The PDK used here is IHP SG13G2 with a modified .lib file: the timing, capacitance and power values were changed, while the .lef, .gds and wire RC files are unchanged. All results below are for the modified .lib, and differ from what the original PDK gives.

===== src/rtl/minx16_ctx_xfer_pkg.sv =====
// Shared types and constants for the Minx16 context save/restore engine.
// WD_* codes are the register file's byte-lane write modes.
package minx16_ctx_pkg;

  typedef enum logic [2:0] {
    ST_IDLE,
    ST_S_RD,
    ST_S_HI,
    ST_S_LO,
    ST_R_HI,
    ST_R_LO,
    ST_DONE
  } ctx_state_t;

  localparam logic MODE_SAVE    = 1'b0;
  localparam logic MODE_RESTORE = 1'b1;

  localparam logic [2:0] WD_KEEP = 3'b000;
  localparam logic [2:0] WD_LO   = 3'b001;
  localparam logic [2:0] WD_HI   = 3'b010;

endpackage


===== src/rtl/minx16_ctx_xfer_if.sv =====
// Register file port plus the save/restore byte streams.
// Handshake: a byte moves in a cycle where valid && ready are both high at the
// clock edge; the source holds data stable while valid && !ready.
interface minx16_ctx_xfer_if #(parameter int A = 3);

  logic [A-1:0] rf_ra;
  logic [15:0]  rf_da;
  logic [A-1:0] rf_rd;
  logic [15:0]  rf_dd;
  logic [2:0]   rf_wd;

  logic         so_valid;
  logic         so_ready;
  logic [7:0]   so_data;

  logic         si_valid;
  logic         si_ready;
  logic [7:0]   si_data;

  modport master (
    output rf_ra, rf_rd, rf_dd, rf_wd, so_valid, so_data, si_ready,
    input  rf_da, so_ready, si_valid, si_data
  );

  modport slave (
    input  rf_ra, rf_rd, rf_dd, rf_wd, so_valid, so_data, si_ready,
    output rf_da, so_ready, si_valid, si_data
  );

endinterface


===== src/rtl/minx16_ctx_xfer.sv =====
// Streams every Minx16 register out as bytes (save) or in from bytes (restore),
// high byte first, registers in ascending index order.
module minx16_ctx_xfer
  import minx16_ctx_pkg::*;
#(
  parameter int A = 3
) (
  input  logic       clk,
  input  logic       rst,
  input  logic       start,
  input  logic       mode,
  input  logic       abort,
  output logic       busy,
  output logic       done,
  output ctx_state_t dbg_state,
  minx16_ctx_xfer_if.master bus
);

  localparam logic [A-1:0] IDX_LAST = {A{1'b1}};

  ctx_state_t   state_q, state_d;
  logic [A-1:0] idx_q, idx_d;
  logic [15:0]  hold_q, hold_d;

  always_ff @(posedge clk) begin
    if (rst) begin
      state_q <= ST_IDLE;
      idx_q   <= '0;
      hold_q  <= '0;
    end else begin
      state_q <= state_d;
      idx_q   <= idx_d;
      hold_q  <= hold_d;
    end
  end

  // abort wins over every transition, including a start seen in IDLE.
  always_comb begin
    state_d = state_q;
    idx_d   = idx_q;
    hold_d  = hold_q;
    if (abort) begin
      state_d = ST_IDLE;
    end else begin
      case (state_q)
        ST_IDLE: begin
          if (start) begin
            idx_d   = '0;
            state_d = (mode == MODE_RESTORE) ? ST_R_HI : ST_S_RD;
          end
        end
        ST_S_RD: begin
          hold_d  = bus.rf_da;
          state_d = ST_S_HI;
        end
        ST_S_HI: begin
          if (bus.so_ready) state_d = ST_S_LO;
        end
        ST_S_LO: begin
          if (bus.so_ready) begin
            if (idx_q == IDX_LAST) begin
              state_d = ST_DONE;
            end else begin
              idx_d   = idx_q + 1'b1;
              state_d = ST_S_RD;
            end
          end
        end
        ST_R_HI: begin
          if (bus.si_valid) state_d = ST_R_LO;
        end
        ST_R_LO: begin
          if (bus.si_valid) begin
            if (idx_q == IDX_LAST) begin
              state_d = ST_DONE;
            end else begin
              idx_d   = idx_q + 1'b1;
              state_d = ST_R_HI;
            end
          end
        end
        ST_DONE: state_d = ST_IDLE;
        default: state_d = ST_IDLE;
      endcase
    end
  end

  // Restore writes are issued combinationally in the handshake cycle itself.
  always_comb begin
    busy         = (state_q != ST_IDLE);
    done         = (state_q == ST_DONE) && !abort;
    bus.so_valid = 1'b0;
    bus.so_data  = 8'h00;
    bus.si_ready = 1'b0;
    bus.rf_wd    = WD_KEEP;
    bus.rf_dd    = 16'h0000;
    case (state_q)
      ST_S_HI: begin
        bus.so_valid = !abort;
        bus.so_data  = hold_q[15:8];
      end
      ST_S_LO: begin
        bus.so_valid = !abort;
        bus.so_data  = hold_q[7:0];
      end
      ST_R_HI: begin
        bus.si_ready = !abort;
        if (bus.si_valid && !abort) begin
          bus.rf_wd = WD_HI;
          bus.rf_dd = {bus.si_data, 8'h00};
        end
      end
      ST_R_LO: begin
        bus.si_ready = !abort;
        if (bus.si_valid && !abort) begin
          bus.rf_wd = WD_LO;
          bus.rf_dd = {8'h00, bus.si_data};
        end
      end
      default: ;
    endcase
  end

  assign bus.rf_ra = idx_q;
  assign bus.rf_rd = idx_q;
  assign dbg_state = state_q;

endmodule


===== src/flat_wrapper.sv =====
// flat-port wrapper written by rule: the top's interface ports become plain ports
module minx16_ctx_xfer_flat import minx16_ctx_pkg::*;
#(
  parameter int A = 3
)
  (clk, rst, start, mode, abort, busy, done, dbg_state, bus_rf_ra, bus_rf_rd, bus_rf_dd, bus_rf_wd, bus_so_valid, bus_so_data, bus_si_ready, bus_rf_da, bus_so_ready, bus_si_valid, bus_si_data);
  minx16_ctx_xfer_if #(.A(A)) bus_i ();
  input  logic clk;
  input  logic rst;
  input  logic start;
  input  logic mode;
  input  logic abort;
  output logic busy;
  output logic done;
  output ctx_state_t dbg_state;
  output wire logic [$bits(bus_i.rf_ra)-1:0] bus_rf_ra;
  output wire logic [$bits(bus_i.rf_rd)-1:0] bus_rf_rd;
  output wire logic [$bits(bus_i.rf_dd)-1:0] bus_rf_dd;
  output wire logic [$bits(bus_i.rf_wd)-1:0] bus_rf_wd;
  output wire logic [$bits(bus_i.so_valid)-1:0] bus_so_valid;
  output wire logic [$bits(bus_i.so_data)-1:0] bus_so_data;
  output wire logic [$bits(bus_i.si_ready)-1:0] bus_si_ready;
  input wire logic [$bits(bus_i.rf_da)-1:0] bus_rf_da;
  input wire logic [$bits(bus_i.so_ready)-1:0] bus_so_ready;
  input wire logic [$bits(bus_i.si_valid)-1:0] bus_si_valid;
  input wire logic [$bits(bus_i.si_data)-1:0] bus_si_data;
  assign bus_rf_ra = bus_i.rf_ra;
  assign bus_rf_rd = bus_i.rf_rd;
  assign bus_rf_dd = bus_i.rf_dd;
  assign bus_rf_wd = bus_i.rf_wd;
  assign bus_so_valid = bus_i.so_valid;
  assign bus_so_data = bus_i.so_data;
  assign bus_si_ready = bus_i.si_ready;
  assign bus_i.rf_da = bus_rf_da;
  assign bus_i.so_ready = bus_so_ready;
  assign bus_i.si_valid = bus_si_valid;
  assign bus_i.si_data = bus_si_data;
  minx16_ctx_xfer #(.A(A)) u_core (.clk(clk), .rst(rst), .start(start), .mode(mode), .abort(abort), .busy(busy), .done(done), .dbg_state(dbg_state), .bus(bus_i));
endmodule

===== config.mk =====
export PLATFORM = ihp-sg13g2
export DESIGN_NAME = minx16_ctx_xfer_flat
export DESIGN_NICKNAME = d
export VERILOG_FILES = /design/src/rtl/minx16_ctx_xfer_pkg.sv /design/src/rtl/minx16_ctx_xfer_if.sv /design/src/rtl/minx16_ctx_xfer.sv /design/src/flat_wrapper.sv
export SDC_FILE = /design/constraint.sdc
export NUM_CORES = 1
export LEC_CHECK = 0
export BUFFER_PORTS_ARGS = -buffer_cell sg13g2_buf_2
export CAP_MARGIN = 30
export CORE_MARGIN = 24
export CORE_UTILIZATION = 50
export CTS_CLUSTER_DIAMETER = 150
export DETAILED_ROUTE_END_ITERATION = 6
export LIB_FILES = /design/modified/sg13g2_stdcell_typ_1p20V_25C.lib
export PLACE_DENSITY = 0.86
export SKIP_CTS_REPAIR_TIMING = 1
export SLEW_MARGIN = 0
export SYNTH_ARGS = -nofsm -noshare
export SYNTH_HDL_FRONTEND = slang
export SYNTH_SLANG_ARGS = --single-unit

===== constraint.sdc =====
create_clock -name clk -period 1.8 [get_ports clk]
set_input_delay 0.18 -clock clk [delete_from_list [all_inputs] [get_ports clk]]
set_output_delay 0.18 -clock clk [all_outputs]
set_load 0.005 [all_outputs]

===== ihp-sg13g2_excerpts/config.mk =====
# Some lines of ihp-sg13g2/config.mk
# The design's config.mk overrides what is set with ?=.
export DONT_USE_CELLS += \
sg13g2_lgcp_1 \
sg13g2_sighold \
sg13g2_slgcp_1 \
sg13g2_dfrbp_2
export IO_PLACER_V ?= Metal2
export IO_PLACER_H ?= Metal3
export MIN_ROUTING_LAYER    ?= Metal2
export MAX_ROUTING_LAYER    ?= Metal5

===== ihp-sg13g2_excerpts/tech.lef =====
# Some lines of ihp-sg13g2/lef/sg13g2_tech.lef
LAYER Metal1
  TYPE ROUTING ;
  DIRECTION HORIZONTAL ;
  PITCH 0.42 ;
  WIDTH 0.16 ;
END Metal1
LAYER Metal2
  TYPE ROUTING ;
  DIRECTION VERTICAL ;
  PITCH 0.48 ;
  WIDTH 0.20 ;
END Metal2
LAYER Metal3
  TYPE ROUTING ;
  DIRECTION HORIZONTAL ;
  PITCH 0.42 ;
  WIDTH 0.20 ;
END Metal3
LAYER Metal4
  TYPE ROUTING ;
  DIRECTION VERTICAL ;
  PITCH 0.48 ;
  WIDTH 0.20 ;
END Metal4
LAYER Metal5
  TYPE ROUTING ;
  DIRECTION HORIZONTAL ;
  PITCH 0.42 ;
  WIDTH 0.20 ;
END Metal5
# Some lines of ihp-sg13g2/lef/sg13g2_stdcell.lef
SITE CoreSite
  CLASS CORE ;
  SIZE 0.48 BY 3.78 ;
END CoreSite

===== ihp-sg13g2_excerpts/setRC.tcl =====
# Some lines of ihp-sg13g2/setRC.tcl
# kohm/um and pF/um, for estimates until the routed wires are extracted.
set_layer_rc -layer Metal2 -resistance 2.53519E-03 -capacitance 1.69121E-04
set_layer_rc -layer Metal3 -resistance 1.54329E-03 -capacitance 1.82832E-04
set_layer_rc -layer Metal4 -resistance 6.31424E-04 -capacitance 1.66454E-04
set_layer_rc -layer Metal5 -resistance 6.84051E-04 -capacitance 8.57431E-05
set_wire_rc -signal -resistance 2.07259E-03 -capacitance 1.73072E-04
set_wire_rc -clock -resistance 2.48603E-03 -capacitance 1.44812E-04

===== ihp-sg13g2_excerpts/modified/cells.lib =====
/* modified .lib: these are not the original PDK's values */
/* Excerpt of the modified library that the flow read. Cells: for some kinds of gate, the type with
   the most instances after synthesis of the first run. Some cells of the worst setup path after
   synthesis of the first run are included. Some of that path's arcs have their delay table, with
   only the index points near the path's slews and loads. Further tables are examples, with their
   first few index points only. Other cells, attributes and tables are omitted. */
/* /design/modified/sg13g2_stdcell_typ_1p20V_25C.lib (modified) */
library (sg13g2_stdcell_typ_1p20V_25C) {
  delay_model : table_lookup;
  capacitive_load_unit (1,pf);
  leakage_power_unit : "1pW";
  time_unit : "1ns";
  voltage_unit : "1V";
  nom_voltage : 1.2;
  power_lut_template (POWER_7x7ds1) {
    variable_1 : input_transition_time;
    variable_2 : total_output_net_capacitance;
  }
  lu_table_template (TIMING_DELAY_7x7ds1) {
    variable_1 : input_net_transition;
    variable_2 : total_output_net_capacitance;
  }
  power_lut_template (passive_POWER_7x1ds1) {
    variable_1 : input_transition_time;
  }
  cell (sg13g2_a21oi_1) {
    area : 9.072;
    cell_leakage_power : 93.8711;
    pin (Y) {
      direction : "output";
      function : "!((A1*A2)+B1)";
      max_capacitance : 0.3;
      internal_power () {
        related_pin : "B1";
        rise_power (POWER_7x7ds1) {
          index_1 ("0.0186, 0.0966");
          index_2 ("0.001, 0.0234, 0.039");
          values ( \
            "0.00185202, 0.00222153, 0.00218744", \
            "0.00180293, 0.00201601, 0.00205567" \
          );
        }
      }
    }
    pin (A1) {
      direction : "input";
      capacitance : 0.00337559;
    }
    pin (A2) {
      direction : "input";
      capacitance : 0.00341543;
    }
    pin (B1) {
      direction : "input";
      capacitance : 0.00322368;
    }
  }
  cell (sg13g2_a21oi_2) {
    area : 14.5152;
    pin (Y) {
      direction : "output";
      function : "!((A1*A2)+B1)";
      max_capacitance : 0.6;
      timing () {
        related_pin : "A1";
        timing_sense : negative_unate;
        timing_type : combinational;
        cell_rise (TIMING_DELAY_7x7ds1) {
          index_1 ("0.0186, 0.0966");
          index_2 ("0.001, 0.0468");
          values ( \
            "0.0533615, 0.22315", \
            "0.0841224, 0.263616" \
          );
        }
      }
    }
    pin (A1) {
      direction : "input";
      capacitance : 0.0065106;
    }
    pin (A2) {
      direction : "input";
      capacitance : 0.00680991;
    }
    pin (B1) {
      direction : "input";
      capacitance : 0.00631692;
    }
  }
  cell (sg13g2_and2_1) {
    area : 9.072;
    cell_leakage_power : 97.7031;
    pin (X) {
      direction : "output";
      function : "(A*B)";
      max_capacitance : 0.3;
      timing () {
        related_pin : "A";
        timing_sense : positive_unate;
        timing_type : combinational;
        cell_rise (TIMING_DELAY_7x7ds1) {
          index_1 ("0.0186, 0.0966, 0.174");
          index_2 ("0.001, 0.0234");
          values ( \
            "0.109391, 0.222885", \
            "0.162504, 0.277604", \
            "0.197358, 0.313822" \
          );
        }
      }
    }
    pin (A) {
      direction : "input";
      capacitance : 0.00287309;
    }
    pin (B) {
      direction : "input";
      capacitance : 0.00286582;
    }
  }
  cell (sg13g2_buf_1) {
    area : 7.2576;
    cell_leakage_power : 81.6346;
    pin (X) {
      direction : "output";
      function : "A";
      max_capacitance : 0.3;
    }
    pin (A) {
      direction : "input";
      capacitance : 0.00212759;
    }
  }
  cell (sg13g2_buf_16) {
    area : 45.36;
    pin (X) {
      direction : "output";
      function : "A";
      max_capacitance : 4.8;
      timing () {
        related_pin : "A";
        timing_sense : positive_unate;
        timing_type : combinational;
        cell_rise (TIMING_DELAY_7x7ds1) {
          index_1 ("0.0966, 0.174");
          index_2 ("0.001, 0.3744");
          values ( \
            "0.119821, 0.216033", \
            "0.151073, 0.249866" \
          );
        }
      }
    }
    pin (A) {
      direction : "input";
      capacitance : 0.0160269;
    }
  }
  cell (sg13g2_dfrbpq_1) {
    area : 48.9888;
    cell_leakage_power : 454.359;
    pin (Q) {
      direction : "output";
      function : "IQ";
      max_capacitance : 0.3;
      timing () {
        related_pin : "CLK";
        timing_sense : non_unate;
        timing_type : rising_edge;
        cell_rise (TIMING_DELAY_7x7ds1) {
          index_1 ("0.0186, 0.0966, 0.174");
          index_2 ("0.001, 0.0234, 0.039, 0.0648");
          values ( \
            "0.200079, 0.283592, 0.339036, 0.43103", \
            "0.24817, 0.332419, 0.388012, 0.479547", \
            "0.281027, 0.36512, 0.420699, 0.51222" \
          );
        }
      }
    }
    pin (CLK) {
      direction : "input";
      capacitance : 0.00299125;
      internal_power () {
        rise_power (passive_POWER_7x1ds1) {
          index_1 ("0.0186, 0.0966");
          values ( \
            "0.0153551, 0.0148181" \
          );
        }
      }
    }
    pin (D) {
      direction : "input";
      capacitance : 0.00153319;
    }
    pin (RESET_B) {
      direction : "input";
      capacitance : 0.00549359;
    }
    ff (IQ,IQN) {
      clear : "RESET_B'";
      clocked_on : "CLK";
      next_state : "D";
    }
  }
  cell (sg13g2_inv_1) {
    area : 5.4432;
    cell_leakage_power : 53.5527;
    pin (Y) {
      direction : "output";
      function : "!(A)";
      max_capacitance : 0.3;
    }
    pin (A) {
      direction : "input";
      capacitance : 0.00295347;
    }
  }
  cell (sg13g2_inv_8) {
    area : 18.144;
    pin (Y) {
      direction : "output";
      function : "!(A)";
      max_capacitance : 2.4;
      timing () {
        related_pin : "A";
        timing_sense : negative_unate;
        timing_type : combinational;
        cell_fall (TIMING_DELAY_7x7ds1) {
          index_1 ("0.0186, 0.0966, 0.174");
          index_2 ("0.001, 0.1872");
          values ( \
            "0.0215151, 0.0976244", \
            "0.0419645, 0.159146", \
            "0.0522716, 0.204973" \
          );
        }
      }
    }
    pin (A) {
      direction : "input";
      capacitance : 0.0231242;
    }
  }
  cell (sg13g2_mux2_1) {
    area : 18.144;
    cell_leakage_power : 167.511;
    pin (X) {
      direction : "output";
      function : "(!S*A0)+(S*A1)";
      max_capacitance : 0.3;
      timing () {
        related_pin : "A0";
        timing_sense : positive_unate;
        timing_type : combinational;
        cell_rise (TIMING_DELAY_7x7ds1) {
          index_1 ("0.0186, 0.0966, 0.174");
          index_2 ("0.001, 0.0234");
          values ( \
            "0.0816506, 0.154637", \
            "0.118354, 0.191684", \
            "0.14333, 0.217583" \
          );
        }
      }
    }
    pin (A0) {
      direction : "input";
      capacitance : 0.00266933;
    }
    pin (A1) {
      direction : "input";
      capacitance : 0.00276923;
    }
    pin (S) {
      direction : "input";
      capacitance : 0.0048483;
    }
  }
  cell (sg13g2_nand2_1) {
    area : 7.2576;
    cell_leakage_power : 41.4353;
    pin (Y) {
      direction : "output";
      function : "!(A*B)";
      max_capacitance : 0.3;
      internal_power () {
        related_pin : "B";
        rise_power (POWER_7x7ds1) {
          index_1 ("0.0186, 0.0966, 0.174");
          index_2 ("0.001, 0.0234, 0.039");
          values ( \
            "0.00232096, 0.00249651, 0.00246714", \
            "0.00213945, 0.00233454, 0.00234072", \
            "0.00227787, 0.00226116, 0.00230532" \
          );
        }
      }
    }
    pin (A) {
      direction : "input";
      capacitance : 0.00354969;
    }
    pin (B) {
      direction : "input";
      capacitance : 0.00366309;
    }
  }
  cell (sg13g2_nand2_2) {
    area : 10.8864;
    pin (Y) {
      direction : "output";
      function : "!(A*B)";
      max_capacitance : 0.6;
      timing () {
        related_pin : "B";
        timing_sense : negative_unate;
        timing_type : combinational;
        cell_fall (TIMING_DELAY_7x7ds1) {
          index_1 ("0.0186, 0.0966");
          index_2 ("0.001, 0.0468, 0.078");
          values ( \
            "0.0506451, 0.201109, 0.301512", \
            "0.0866068, 0.256931, 0.358415" \
          );
        }
      }
    }
    pin (A) {
      direction : "input";
      capacitance : 0.00687769;
    }
    pin (B) {
      direction : "input";
      capacitance : 0.00702715;
    }
  }
  cell (sg13g2_nor2_1) {
    area : 7.2576;
    cell_leakage_power : 82.9235;
    pin (Y) {
      direction : "output";
      function : "!(A+B)";
      max_capacitance : 0.3;
    }
    pin (A) {
      direction : "input";
      capacitance : 0.003588;
    }
    pin (B) {
      direction : "input";
      capacitance : 0.00344449;
    }
  }
  cell (sg13g2_nor4_2) {
    area : 21.7728;
    pin (Y) {
      direction : "output";
      function : "!(A+B+C+D)";
      max_capacitance : 0.6;
      timing () {
        related_pin : "C";
        timing_sense : negative_unate;
        timing_type : combinational;
        cell_rise (TIMING_DELAY_7x7ds1) {
          index_1 ("0.0186, 0.0966, 0.174");
          index_2 ("0.001, 0.0468");
          values ( \
            "0.117107, 0.469128", \
            "0.147411, 0.502565", \
            "0.167782, 0.533654" \
          );
        }
      }
    }
    pin (A) {
      direction : "input";
      capacitance : 0.00679548;
    }
    pin (B) {
      direction : "input";
      capacitance : 0.00674625;
    }
    pin (C) {
      direction : "input";
      capacitance : 0.00669303;
    }
    pin (D) {
      direction : "input";
      capacitance : 0.00653008;
    }
  }
  cell (sg13g2_o21ai_1) {
    area : 9.072;
    cell_leakage_power : 87.3816;
    pin (Y) {
      direction : "output";
      function : "!((A1+A2)*B1)";
      max_capacitance : 0.3;
      timing () {
        related_pin : "A1";
        timing_sense : negative_unate;
        timing_type : combinational;
        cell_rise (TIMING_DELAY_7x7ds1) {
          index_1 ("0.0186, 0.0966");
          index_2 ("0.001, 0.0234");
          values ( \
            "0.0949149, 0.31755", \
            "0.135395, 0.363565" \
          );
        }
      }
    }
    pin (A1) {
      direction : "input";
      capacitance : 0.00421444;
    }
    pin (A2) {
      direction : "input";
      capacitance : 0.00417575;
    }
    pin (B1) {
      direction : "input";
      capacitance : 0.00401204;
    }
  }
  cell (sg13g2_or2_1) {
    area : 9.072;
    cell_leakage_power : 108.001;
    pin (X) {
      direction : "output";
      function : "(A+B)";
      max_capacitance : 0.3;
      timing () {
        related_pin : "A";
        timing_sense : positive_unate;
        timing_type : combinational;
        cell_rise (TIMING_DELAY_7x7ds1) {
          index_1 ("0.0186, 0.0966");
          index_2 ("0.001, 0.0234, 0.039");
          values ( \
            "0.0732767, 0.159043, 0.215506", \
            "0.12159, 0.208036, 0.264568" \
          );
        }
      }
    }
    pin (A) {
      direction : "input";
      capacitance : 0.00234531;
    }
    pin (B) {
      direction : "input";
      capacitance : 0.00218226;
    }
  }
  cell (sg13g2_tiehi) {
    area : 7.2576;
    cell_leakage_power : 47.6142;
    pin (L_HI) {
      direction : "output";
      function : "1";
    }
  }
}

The following results are with the modified .lib, not the original.
* Word level (Yosys, flattened, before mapping)
Index checks and enable logic that the tools add are counted.
** Word-level totals
- Register bits after elaboration :: 22
- Output and inout port bits :: 40
- Word-level logic and storage cells :: 52
** Operators by class
- Add/subtract/negate cells :: 1
- Equality and inequality tests :: 12
- Muxes and demuxes :: 23
- Bitwise gates (word level) :: 1
- Reductions and logical operators :: 12
** Operators by type and width (count)
- two-way mux 3 bit :: 11
- case mux 16 bit (2 select lines) :: 1
- case mux 3 bit (6 select lines) :: 1
- two-way mux 16 bit :: 1
- case mux 8 bit (2 select lines) :: 1
- == test 3 bit (second input constant) :: 4
- != test 2 bit (second input constant) :: 5
- AND reduction 5 bit :: 2
- case mux 3 bit (3 select lines) :: 1
- two-way mux 8 bit :: 1
- == test 3 x 2 -> 1 bit (second input constant) :: 2
- case mux 3 bit (2 select lines) :: 1
- nonzero test 3 bit :: 2
- OR reduction 2 bit :: 3
- two-way mux 2 bit :: 2
- adder 3 x 1 -> 3 bit (second input constant) :: 1
- == test 3 x 1 -> 1 bit (second input constant) :: 1
- zero test 3 bit :: 1
- two-way mux 1 bit :: 3
- logical AND 1 bit :: 2
- AND reduction 2 bit :: 1
- zero test 1 bit :: 1
- NOT 1 bit :: 1

* Depth between registers and ports, before layout
Gate-level depths: netlist of the first run.
- Depth in word-level cells :: 4
- Depth in mapped cells :: 7
- Gate-level depth less buffers :: 5

* Worst setup path after synthesis of the first run
No wires, ideal clock.
- Path kind :: register -> register
- Start point :: reg u_core.state_q[0], in the netlist u_core.dbg_state[0]
- End point :: reg u_core.hold_q[0]
- Data arrival time :: 1270 ps
- Data required time :: 1625 ps
- Path slack :: 355 ps
- Stages on the path, launching flop included :: 7
- Period minus slack after synthesis :: 1445 ps
- Cells stage by stage :: dfrbpq_1 buf_16 inv_8 nor4_2 buf_8 nand2_2 a21oi_2
** Between the ends
- Longest elaborated chain between the ends :: 2
** RTL lines
- start, declared :: RTL line minx16_ctx_xfer.sv:21 : ctx_state_t state_q, state_d;
- start signal, assigned :: RTL line minx16_ctx_xfer.sv:31 : state_q <= state_d;
- == test 3 x 1 -> 1 bit :: RTL line minx16_ctx_xfer.sv:45 : case (state_q)
- AND reduction 2 bit (no line)
- end signal, assigned :: RTL line minx16_ctx_xfer.sv:33 : hold_q <= hold_d;
- end, declared :: RTL line minx16_ctx_xfer.sv:23 : logic [15:0] hold_q, hold_d;
Every way passes these cells.
A chain may end at the register's enable or synchronous reset.

* Final worst setup path of the first run
- Start point :: reg u_core.state_q[2], in the netlist u_core.dbg_state[2]
- End point :: out bus_rf_dd[2]
** Between the ends
- Longest elaborated chain between the ends :: 2
** RTL lines
- == test 3 bit :: RTL line minx16_ctx_xfer.sv:97 : case (state_q)
- case mux 16 bit (2 select lines) (*) :: RTL line minx16_ctx_xfer.sv:97
- end, declared :: RTL line flat_wrapper.sv:18 : output wire logic [$bits(bus_i.rf_dd)-1:0] bus_rf_dd;
Every way passes the cells marked *; elsewhere a longest branch is shown, timed or not.

* The excerpt's cells in the synthesized netlist of the first run
** Cells by type
- nand2_1 :: count 43, total area 312.1 µm²
- a21oi_1 :: count 23, total area 208.7 µm²
- dfrbpq_1 :: count 22, total area 1077.8 µm²
- and2_1 :: count 18, total area 163.3 µm²
- a21oi_2 :: count 12, total area 174.2 µm²
- nand2_2 :: count 11, total area 119.8 µm²
- buf_1 :: count 8, total area 58.1 µm²
- nor2_1 :: count 7, total area 50.8 µm²
- o21ai_1 :: count 5, total area 45.4 µm²
- inv_1 :: count 4, total area 21.8 µm²
- buf_16 :: count 2, total area 90.7 µm²
- nor4_2 :: count 1, total area 21.8 µm²
- inv_8 :: count 1, total area 18.1 µm²
- mux2_1 :: count 1, total area 18.1 µm²
- or2_1 :: count 1, total area 9.1 µm²
- tiehi :: count 1, total area 7.3 µm²
- types not in the excerpt (15) :: count 34, total area 382.8 µm²
- total :: count 194, total area 2779.7 µm²

* Slew, load and delay along the worst setup path after synthesis of the first run
No wires, ideal clock.
** Launch
- Path kind :: register -> register
- Clock arrival at the launching flip-flop :: 0.0000 ns
** Arcs
- dfrbpq_1 :: timing arc CLK->Q, transitions rise->rise, input transition 0.0000 ns, output load 0.0302 pF, arc delay 0.2962 ns
- buf_16 :: timing arc A->X, transitions rise->rise, input transition 0.1670 ns, output load 0.0567 pF, arc delay 0.1630 ns
- inv_8 :: timing arc A->Y, transitions rise->fall, input transition 0.0444 ns, output load 0.0183 pF, arc delay 0.0366 ns
- nor4_2 :: timing arc C->Y, transitions fall->rise, input transition 0.0239 ns, output load 0.0310 pF, arc delay 0.3502 ns
- buf_8 :: timing arc A->X, transitions rise->rise, input transition 0.4058 ns, output load 0.0732 pF, arc delay 0.2534 ns
- nand2_2 :: timing arc B->Y, transitions rise->fall, input transition 0.0806 ns, output load 0.0066 pF, arc delay 0.0995 ns
- a21oi_2 :: timing arc A1->Y, transitions fall->rise, input transition 0.0578 ns, output load 0.0015 pF, arc delay 0.0708 ns
** End of the path
- Data arrival time :: 1.2697 ns
- Data required time :: 1.6245 ns
- Path slack :: 0.3549 ns

The following results are with the modified .lib, not the original.
==> results of run 1 <==
[worst max-delay path, stage by stage, from the launching register on]
cell,delay [ns]
sg13g2_dfrbpq_2,0.32
sg13g2_nand2b_2,0.15
sg13g2_nor2_2,0.14
sg13g2_nand2_2,0.13
sg13g2_nor2_2,0.13
sg13g2_buf_8,0.13
sg13g2_and2_1,0.16
sg13g2_buf_2,0.11
[sequential cells by signal (all words and copies together) (netlist names)]
register	flops
u_core.hold_q	16
u_core.bus.rf_ra	3
u_core.dbg_state	3
[cells by family after synthesis]
logic type / count (synthesis) / share of synthesized area [%]
AO/OA/AOI/OAI: 41 / 15.93
buffers and inverters: 20 / 9.465
flip-flops: 22 / 38.77
multiplexers: 1 / 0.6527
other: 2 / 0.5222
AND/OR/NAND/NOR: 108 / 34.66
[synth_stat cells, drive strengths merged]
library cell,number
inv,5
tielo,1
a221oi,1
buf,15
and3,1
or2,1
nand3b,2
dfrbpq,22
nor2,10
and2,19
mux2,1
nor3,3
nor4,2
nand3,4
nand2,54
nand2b,2
o21ai,5
nor2b,6
a21oi,35
nand4,4
tiehi,1
[cell type report]
class	instances	area [µm²]	area share, %
multi-input cells	150	1424	39.17
flip-flops and latches	22	1081	29.74
repair buffers	93	840.1	23.10
tie cells	23	166.9	4.591
clock buffers	5	72.58	1.996
inverters	5	39.92	1.098
clock inverters	2	10.89	0.2994
[cell usage in the layout, fill, tap and decap left out, types with 4 or more instances in the layout]
cell             count
sg13g2_nand2_1      43
sg13g2_a21oi_1      23
sg13g2_o21ai_1       5
sg13g2_nand4_1       4
sg13g2_a21oi_2      12
sg13g2_nand3_1       4
sg13g2_and2_1       18
sg13g2_nand2_2      11
sg13g2_buf_2        73
sg13g2_dfrbpq_1     20
sg13g2_buf_1        18
sg13g2_buf_4         5
sg13g2_inv_1         6
sg13g2_nor2b_1       5
sg13g2_nor2_1        7
sg13g2_tiehi        22
[metrics by stage]
step | power, µW | utilization [%] | std cells | hold slack, ns
after floorplan | 1039 | - | 215 | 0.3213
after global placement | 1077 | 64.89 | 287 | 0.4029
after detailed placement | 1080 | 64.89 | 287 | 0.4133
after CTS | 1314 | 66.45 | 294 | 0.1538
after global routing | 1349 | 68.05 | 300 | 0.1458
final | 1316 | 68.05 | 300 | 0.1593
[layer usage]
metal | track usage, % | vias up | routed length (µm) | part of all wire (%)
Metal5 | 0 | - | 3 | 0.045
Metal4 | 0 | 2 | 96 | 1.4
Metal3 | 9.898 | 36 | 3054 | 46
Metal2 | 13.67 | 688 | 3536 | 53
Metal1 | - | 840 | - | -
[power breakdown]
part           internal [µW]  switching [µW]  total [µW]
Combinational           57.2            73.9         131
Sequential               934            5.70         939
Clock                    129             116         245
Total                   1120             195        1320
[worst min-delay path by stage]
stage	from	depth (start not counted)	to
global route	bus_rf_da[0]	3	u_core.hold_q[0]
CTS	bus_rf_da[0]	3	u_core.hold_q[0]
detailed placement	u_core.hold_q[6]	2	u_core.hold_q[6]
finish	bus_rf_da[0]	3	u_core.hold_q[0]
floorplan	bus_rf_da[0]	2	u_core.hold_q[0]
global placement	u_core.hold_q[6]	2	u_core.hold_q[6]
==> results list, run 1 <==
- Die span in y: 122.6 µm
- Routability Congestion: 0.5928
- Summed over all nets, the half-perimeter wirelength after detailed placement is 5589 µm.
- Final Instance Area: 0.003636 mm²
- The worst path in the final design needs a cycle of 1.692 ns, including I/O delays and setup.
- sg13g2_dfrbpq_1 takes more of the synthesized area than any other cell.
- The die covers 0.01502 mm².
- The initial antenna violation count is 0.
- The final count of hold timing violations is 0.
* Flop and latch count out of synthesis: 22
- CTS Sinks: 22
- Data arrives at the worst endpoint at 1.51 ns.
- Setup violations remaining at the end of the flow were counted as 0.
- Total number of placement rows: 19
* Nature of the critical path endpoint: output pin
- Post-route fraction of the period consumed by the critical path: 94.00%
- The share of the Yosys chip area taken by registers is 38.77%.
* Status: finished clean
- Counting the buffers created by CTS gives 5.
- For this run, the post-layout net count is 331.
- CTS placed an instance of sg13g2_buf_4 at the clock tree root.
- Core region area: 0.005343 mm²
- DRC violation total after the first TritonRoute iteration: 105
- Fmax: 591.0 MHz
- Summing all placed instances gives a cell area of 0.003467 mm².
- For the pin with the worst max-slew slack, the measured transition is 0.3867 ns.
* Routed vias: 1566
* H-Tree Depth: 2
- Startpoint of the worst-slack reg-to-reg timing path: u_core.dbg_state[2]
* Taps Inserted: 0
- Worst-Skew Late Latency: 0.25 ns
- The setup path with the least slack is of type flop to output pin.
- Largest net degree at the start of global routing: 9
* Clock tree buffer depth: 2
- The pre-antenna-repair detailed-routing pass consisted of 4 iterations.
- The number of max-slew violations in the final report came to 0.
- Endpoint required time on the critical path: 1.62 ns
- Cell count after synthesis: 194
* Share of final-layout standard cells stronger than drive strength 1: 38.00%
- Max-Cap Viols: 0
- After detailed routing, the total wire length is 6690 µm.
* Largest driver fanout on the critical path: 8
- The worst register-to-register path has a depth of 7.
- The setup check on the worst reg-to-reg path leaves a slack of 0.13 ns.
- The max-fanout violation count came to 0.
- Critical path startpoint category: flop
- Before CTS, the worst setup slack after placement is 0.06089 ns.
* TritonCTS clock tree: built
- In this run the mean area of a mapped cell was 14.33 µm².
- Across every metal layer, demand over resource in global routing totals 5.794%.
- During placement, the flow inserted port buffers numbering 69.
- Pin placement for this block handled 71 I/O pins.
- Clock slew at the register clock pins of the worst setup and hold paths: 0.06 ns
* WL per Instance: 22.30 µm
- DRC violations left: 0
* Share of the synthesized area in the top cell type: 38.77%
- Number of inserted diodes: 0
- The filler cells instantiated in the layout total 290.
* Area delta synth->final: 30.81%
- Endpoint of the worst setup timing path: bus_rf_dd[2]
- The worst path meets setup with 0.1081 ns of slack.
* Routed Antenna Nets: 0
* Wire length of the first global-routing pass: 9878 µm
- In the routed layout, each cell is associated on average with a via count of 5.220.
- Clock skew on the completed layout was measured at 0.006367 ns.
* CP startpoint: u_core.dbg_state[2]
- After routing, the total negative slack on setup checks comes to 0 ns.
- In this run the power density over the cells is 361.8 mW/mm².
- Destination of the worst register-to-register timing path: u_core.bus.rf_ra[1]
* Vias in the first global route: 1536
* Grt total ovfl: 0
* Worst vdd ir: 5.027 mV
- Measured against its own limit, the worst slew margin works out to 84.58%.
* Number of distinct library cells after synthesis: 31
- Measured along the x axis, the die boundary spans 122.6 µm.
- Once the floorplan was initialized, standard cells occupied 52.02% of the core.
* Leakage Power: 0.09875 µW
- Cells taking the most area after synthesis: sg13g2_dfrbpq_1 (39%), sg13g2_nand2_1 (11%), sg13g2_a21oi_1 (7.5%), sg13g2_a21oi_2 (6.3%), sg13g2_and2_1 (5.9%)
- The tightest min-delay check is of the primary input to flop type.
- Post-synthesis cell area: 0.002780 mm²
- RSZ-0062 raised after global routing: false
* Number of warnings issued by yosys: 1
Power figures use the tool's default switching activity.
==> run 2, diff against run 1 <==
--- a/config.mk
+++ b/config.mk
@@ -7,7 +7,7 @@
 export LEC_CHECK = 0
 export BUFFER_PORTS_ARGS = -buffer_cell sg13g2_buf_2
 export CAP_MARGIN = 30
-export CORE_MARGIN = 24
+export CORE_MARGIN = 22
 export CORE_UTILIZATION = 50
 export CTS_CLUSTER_DIAMETER = 150
 export DETAILED_ROUTE_END_ITERATION = 6
The following results are with the modified .lib, not the original.
==> run 2 against run 1 <==
Effect of this change:
- total power fell by 0.19%
- sequential power barely moved
- hold slack gained 0.0038 ns
- via count is 0.32% higher
- worst setup slack got worse by 0.041 ns
- global-route usage up 0.51 points
- wire length is 0.31% higher
- cell count grew 0.33%
- core utilization decreased by 0.27 points
- non-clock buffer count increased by 1
- count of clock-buffer cells in the layout is the same
- cell area shrank 0.40%
- highest routed layer is now Metal4
==> results list, run 2 (synthesis results as in run 1) <==
* Status: finished clean
- Number of inserted diodes: 0
- Across every metal layer, demand over resource in global routing totals 6.307%.
* Fmax: 577.1 MHz
* Power consumption: 1313 µW
- Nature of the critical path endpoint: output pin
- The die covers 0.01406 mm².
- From left edge to right edge, the die measures 118.6 µm.
- Count of input and output buffers: 69
* Number of fill cells: 274
- Routed vias: 1571
- Cell at the root of the clock tree: sg13g2_buf_4
* Area delta synth->final: 30.29%
* Largest net degree at the start of global routing: 9
* Number of antenna violations at the first check in global routing: 0
- Global-route track usage on Metal3: 9.885%
- The number of max-slew violations in the final report was 0.
- HPWL after detailed placement: 5495 µm
- In this run, flip-flops and latches consume 71.6% of the power.
* Final Setup Violations: 0
* Path type of the worst setup path: flop to output pin
- Core region area: 0.005343 mm²
- Routability Congestion: 0.5831
- Max-Cap Viols: 0
* DRC violations left: 0
- The analysis attributes to cell leakage a power of 0.1027 µW.
* Worst slack at placement: 0.1652 ns
- Once layout is done, the placed cells without fillers occupy 0.003622 mm².
* Largest driver fanout on the critical path: 8
- In this run the deepest clock path goes through 2 buffers.
- For this run, the slowest stage of the critical path takes 0.29 ns.
- Once placement finished, the instance area stood at 0.003504 mm².
* Data arrival, critical path: 1.55 ns
- Register with the most flip-flops: u_core.hold_q
- Post-route clock skew: 0.004188 ns
- The internal power of the cells totals 1120 µW.
- Before antenna repair, the detailed router went through 4 iterations.
- Clock slew at the register clock pins of the worst setup and hold paths: 0.06 ns
- After global routing the overflow that remains totals 0.
- Total routed wirelength: 6711 µm
- Routed Antenna Nets: 0
- After the last flow step, the layout net total stands at 332.
- Max reg flops: 16
* Worst relative slew slack: 86.03%
- Cell Count, Final, Fillers Out: 301
- The worst path in the final design needs a cycle of 1.733 ns, including I/O delays and setup.
* Class of the worst hold path: primary input to flop
* Total number of placement rows: 19
* Power density of the placed cells: 362.6 mW/mm²
* Effective utilization at floorplan: 52.02%
* Setup WS post-layout: 0.06712 ns
* Worst-Skew Late Latency: 0.25 ns
* Fraction of Metal4 tracks used by global routing: 0%
- TritonCTS built the clock tree.
- DRC violation total after the first TritonRoute iteration: 53
- Among the stages of the critical path, the cell type that occurs most often is sg13g2_nor2_2.
- After detailed routing, the number of vias per cell comes to 5.219.
- The post-route netlist has 37.21% of its cells at a drive strength greater than 1.
- The H-tree was split into 2 levels.
* Worst-Margin Slew: 0.3502 ns
- Number of max-fanout violations in the final report: 0
* Part of the power in the clock network: 18.3%
- Traced cell by cell, the critical path runs through nand2b_2, nor2_2, nand2_2, nor2_2, buf_4, and2_1, buf_2.
- The number of global-route vias before repair came to 1549.
* Endpoint required time on the critical path: 1.62 ns
- Commonest non-fill, non-tap cells in the layout: sg13g2_buf_2 (71), sg13g2_nand2_1 (43), sg13g2_a21oi_1 (23)
- CTS Buf Count: 5
- Portion of total power attributed to combinational logic: 10.1%
- Worst-path cell with the longest stage delay: sg13g2_dfrbpq_2
* NetSw: 193.1 µW
- Die span in y: 118.6 µm
- WL per Instance: 22.30 µm
- Critical path startpoint category: flop
* Metal2 routing resource usage after global routing: 16.15%
* Most common cell after layout, fill and taps aside: sg13g2_buf_2
- Peak-usage layer in the global routing report: Metal2
* Switching Fraction: 14.71%
- Worst vdd ir: 7.692 mV
- The first global-routing pass estimated 9878 µm of wire.
* Number of hold-slack violations in the final timing report: 0
- CTS Sinks: 22
* Taps Inserted: 0
- Ports: 71
- The number of placed instances, taps included, is 292.
- Post-route fraction of the period consumed by the critical path: 96.27%
run 2: stage by stage:
step | hold slack [ns] | setup TNS [ns] | util (%)
floorplan | 0.3213 | 0 | -
global placement | 0.4050 | 0 | 65.57
detailed placement | 0.4071 | 0 | 65.57
CTS | 0.1531 | -1.597 | 67.13
global route | 0.1516 | -0.03956 | 67.78
finish | 0.1631 | 0 | 67.78
run 2: area by class of cell:
type | instances | area, µm² | area share [%]
Inverter | 5 | 39.92 | 1.102
Timing Repair Buffer | 94 | 825.6 | 22.80
Multi-Input combinational cell | 150 | 1424 | 39.33
Clock inverter | 2 | 10.89 | 0.3006
Sequential cell | 22 | 1081 | 29.86
Clock buffer | 5 | 72.58 | 2.004
Tie cell | 23 | 166.9 | 4.609
run 2: per-layer routing:
| layer | share of wire, % | wire, µm |
|---|---|---|
| Metal3 | 46 | 3059 |
| Metal2 | 52 | 3505 |
| Metal4 | 2.2 | 146 |
| Metal5 | 0 | 0 |
run 2: critical path, delay by kind of cell (launching register included):
kind                   cells  cell delay, ns
and+or+nand+nor            5            0.75
buffers and inverters      2            0.28
DFF                        1            0.29
run 2: worst paths after layout:
path / startpoint / to / slack, ns / cells after the start
worst min register to register: u_core.hold_q[5] / u_core.hold_q[5] / 0.43 / 2
worst max register to register: u_core.bus.rf_ra[0] / u_core.dbg_state[1] / 0.16 / 5
worst min-delay path: bus_rf_da[11] / u_core.hold_q[11] / 0.16 / 3
worst max-delay path: u_core.dbg_state[1] / bus_rf_dd[7] / 0.07 / 7
run 2: power groups by stage:
stage	clock network [µW]	logic [µW]	registers [µW]
floorplan	0	84.0	954
global placement	0	126	955
detailed placement	0	127	955
CTS	248	128	939
global route	264	143	939
finish	241	132	940
==> run 3, diff against run 2 <==
--- a/config.mk
+++ b/config.mk
@@ -6,7 +6,7 @@
 export NUM_CORES = 1
 export LEC_CHECK = 0
 export BUFFER_PORTS_ARGS = -buffer_cell sg13g2_buf_2
-export CAP_MARGIN = 30
+export CAP_MARGIN = 25
 export CORE_MARGIN = 22
 export CORE_UTILIZATION = 50
 export CTS_CLUSTER_DIAMETER = 150
==> constraint.sdc (replaced) <==
create_clock -name clk -period 1.8 [get_ports clk]
set_input_delay 0.09 -clock clk [delete_from_list [all_inputs] [get_ports clk]]
set_output_delay 0.09 -clock clk [all_outputs]
set_load 0.005 [all_outputs]
The following results are with the modified .lib, not the original.
==> run 3 against run 2 <==
Effect of this change:
- via count shrank 0.38%
- die area unchanged
- global-route usage is 0.059 points higher
- hold slack worse by 0.097 ns
==> results list, run 3 (synthesis results as in run 1) <==
* Number of antenna violations at the first check in global routing: 0
- Power density of the placed cells: 364.8 mW/mm²
- Leakage Power: 0.1031 µW
- In this run the most critical hold path is launched from bus_rf_da[11].
* CP startpoint: u_core.dbg_state[2]
* Post-route fraction of the period consumed by the critical path: 93.65%
- After clock tree synthesis, the clock-pin slew on the worst setup and hold paths is 0.06 ns.
- Data arrival, critical path: 1.75 ns
- Area delta synth->final: 29.37%
- Worst relative slew slack: 86.35%
- Portion of total power attributed to combinational logic: 9.7%
- Most common cell after layout, fill and taps aside: sg13g2_buf_2
- DRC violation total after the first TritonRoute iteration: 96
- For this design, the sink count on the clock tree is 22.
* Worst-Margin Slew: 0.3424 ns
- Across the VDD grid, the largest voltage drop is 3.545 mV.
- Number of inserted diodes: 0
- HPWL after detailed placement: 5459 µm
- Share of final-layout standard cells stronger than drive strength 1: 37.37%
- NetSw: 194.0 µW
- Part of the power in the clock network: 18.6%
- The worst setup path is captured at a flop.
- Counting flops per register, the top entry is u_core.hold_q.
* Routed Antenna Nets: 0
- The startpoint identified for the worst register-to-register timing path is u_core.dbg_state[2].
- Effective utilization at floorplan: 52.02%
- The first global-routing pass estimated 9943 µm of wire.
* Largest driver fanout on the critical path: 8
* Part of the total power dissipated in sequential elements: 71.7%
- The H-tree generated during clock tree synthesis spans 2 levels.
- Across the run, the number of max-cap violations was 0.
- Endpoint required time on the critical path: 1.87 ns
- Fmax: 593.2 MHz
- Core region area: 0.005343 mm²
- The max-fanout violation count is 0.
* Post-route clock skew: 0.004170 ns
- Status: finished clean
- The number of global-route vias before repair is 1564.
- Routability Congestion: 0.5806
* DRC violations left: 0
* Final-layout worst hold slack: 0.06588 ns
* Cell at the root of the clock tree: sg13g2_buf_4
- Detailed Routing Iterations Pass 1: 4
- After detailed routing, the average wire length per cell comes to 21.87 µm.
* Critical path startpoint category: flop
- Final Setup Violations: 0
- Class of the worst hold path: primary input to flop
- The clock reaches the later pin of the worst-skew pair after 0.25 ns.
- The die is 118.6 µm wide.
* Via-per-instance ratio: 5.269
* Total routed wirelength: 6496 µm
- Number of hold-slack violations in the final timing report: 0
- The internal portion of the total power is 1118 µW.
- DIE AREA: 0.01406 mm²
- Switching Fraction: 14.78%
* Path type of the worst setup path: flop to flop
- Taps Inserted: 0
- TritonCTS clock tree: built
- Clock tree synthesis inserted a total of 5 buffers.
- Die span in y: 118.6 µm
- For this block, the via count after detailed routing is 1565.
- The register with the most flip-flops in the layout has 16 of them.
- The library cells used most frequently in the layout, excluding fill and tap cells, are sg13g2_buf_2 (70), sg13g2_nand2_1 (43), sg13g2_a21oi_1 (23).
* Post-layout min period: 1.686 ns
- Setup TNS: 0 ns
- Grt total ovfl: 0
- The floorplan has 19 rows.
* Ports: 71
- The final layout contains 328 nets.
- Global routing used 6.365% of the available tracks across all layers.
- Final number of max-transition violations: 0
- Entering global routing, the biggest net connects 9 pins.
* Clock tree buffer depth: 2
- The completed layout was analyzed and its total power is 1312 µW.
- Count of input and output buffers: 69
run 3: cell types whose count changed in the layout (fill, tap and decap cells not counted), sizes merged:
cell,delta
buf,-4
run 3: worst paths after layout:
check	endpoint	slack, ns	depth (start not counted)
hold reg to reg	u_core.hold_q[7]	0.43	2
hold / removal	u_core.hold_q[11]	0.07	3
setup reg to reg	u_core.bus.rf_ra[2]	0.11	6
setup / recovery	u_core.bus.rf_ra[2]	0.11	6
run 3: worst max-delay path: stages, from the launching register on:
cell and delay [ns]:
sg13g2_dfrbpq_1 0.35, sg13g2_buf_4 0.23, sg13g2_nor4_1 0.10, sg13g2_a21oi_2 0.15, sg13g2_and2_2 0.27, sg13g2_nand4_1 0.20
sg13g2_a221oi_1 0.20
run 3: metal layers:
metal / global-route usage [%] / vias up / wire length, µm
Metal1: - / 836 / -
Metal2: 16.70 / 694 / 3302
Metal3: 9.682 / 35 / 2979
Metal4: 0 / 0 / 215
Metal5: 0 / - / 0
run 3: cell type report:
cell class	count	area, µm²
clock buffers	5	72.58
inverters	5	39.92
flip-flops and latches	22	1080
fillers	278	1747
repair buffers	90	802.0
multi-input cells	150	1424
clock inverters	2	10.89
tie cells	23	166.9
run 3: power by group through the flow:
stage | registers, µW | logic, µW | clock network, µW
finish | 940 | 127 | 244
global route | 939 | 140 | 266
CTS | 939 | 126 | 249
detailed placement | 955 | 125 | 0
global placement | 955 | 123 | 0
floorplan | 954 | 84.0 | 0
run 3: stage by stage:
stage / instance area, µm² / setup slack (ns) / util (%) / std cells
after floorplan: 2932 / 0.3549 / - / 215
after global placement: 3476 / 0.2022 / 65.06 / 288
after detailed placement: 3476 / 0.1350 / 65.06 / 288
final: 3596 / 0.1144 / 67.30 / 297
after global routing: 3596 / -0.02081 / 67.30 / 297
after CTS: 3560 / -0.08503 / 66.62 / 295
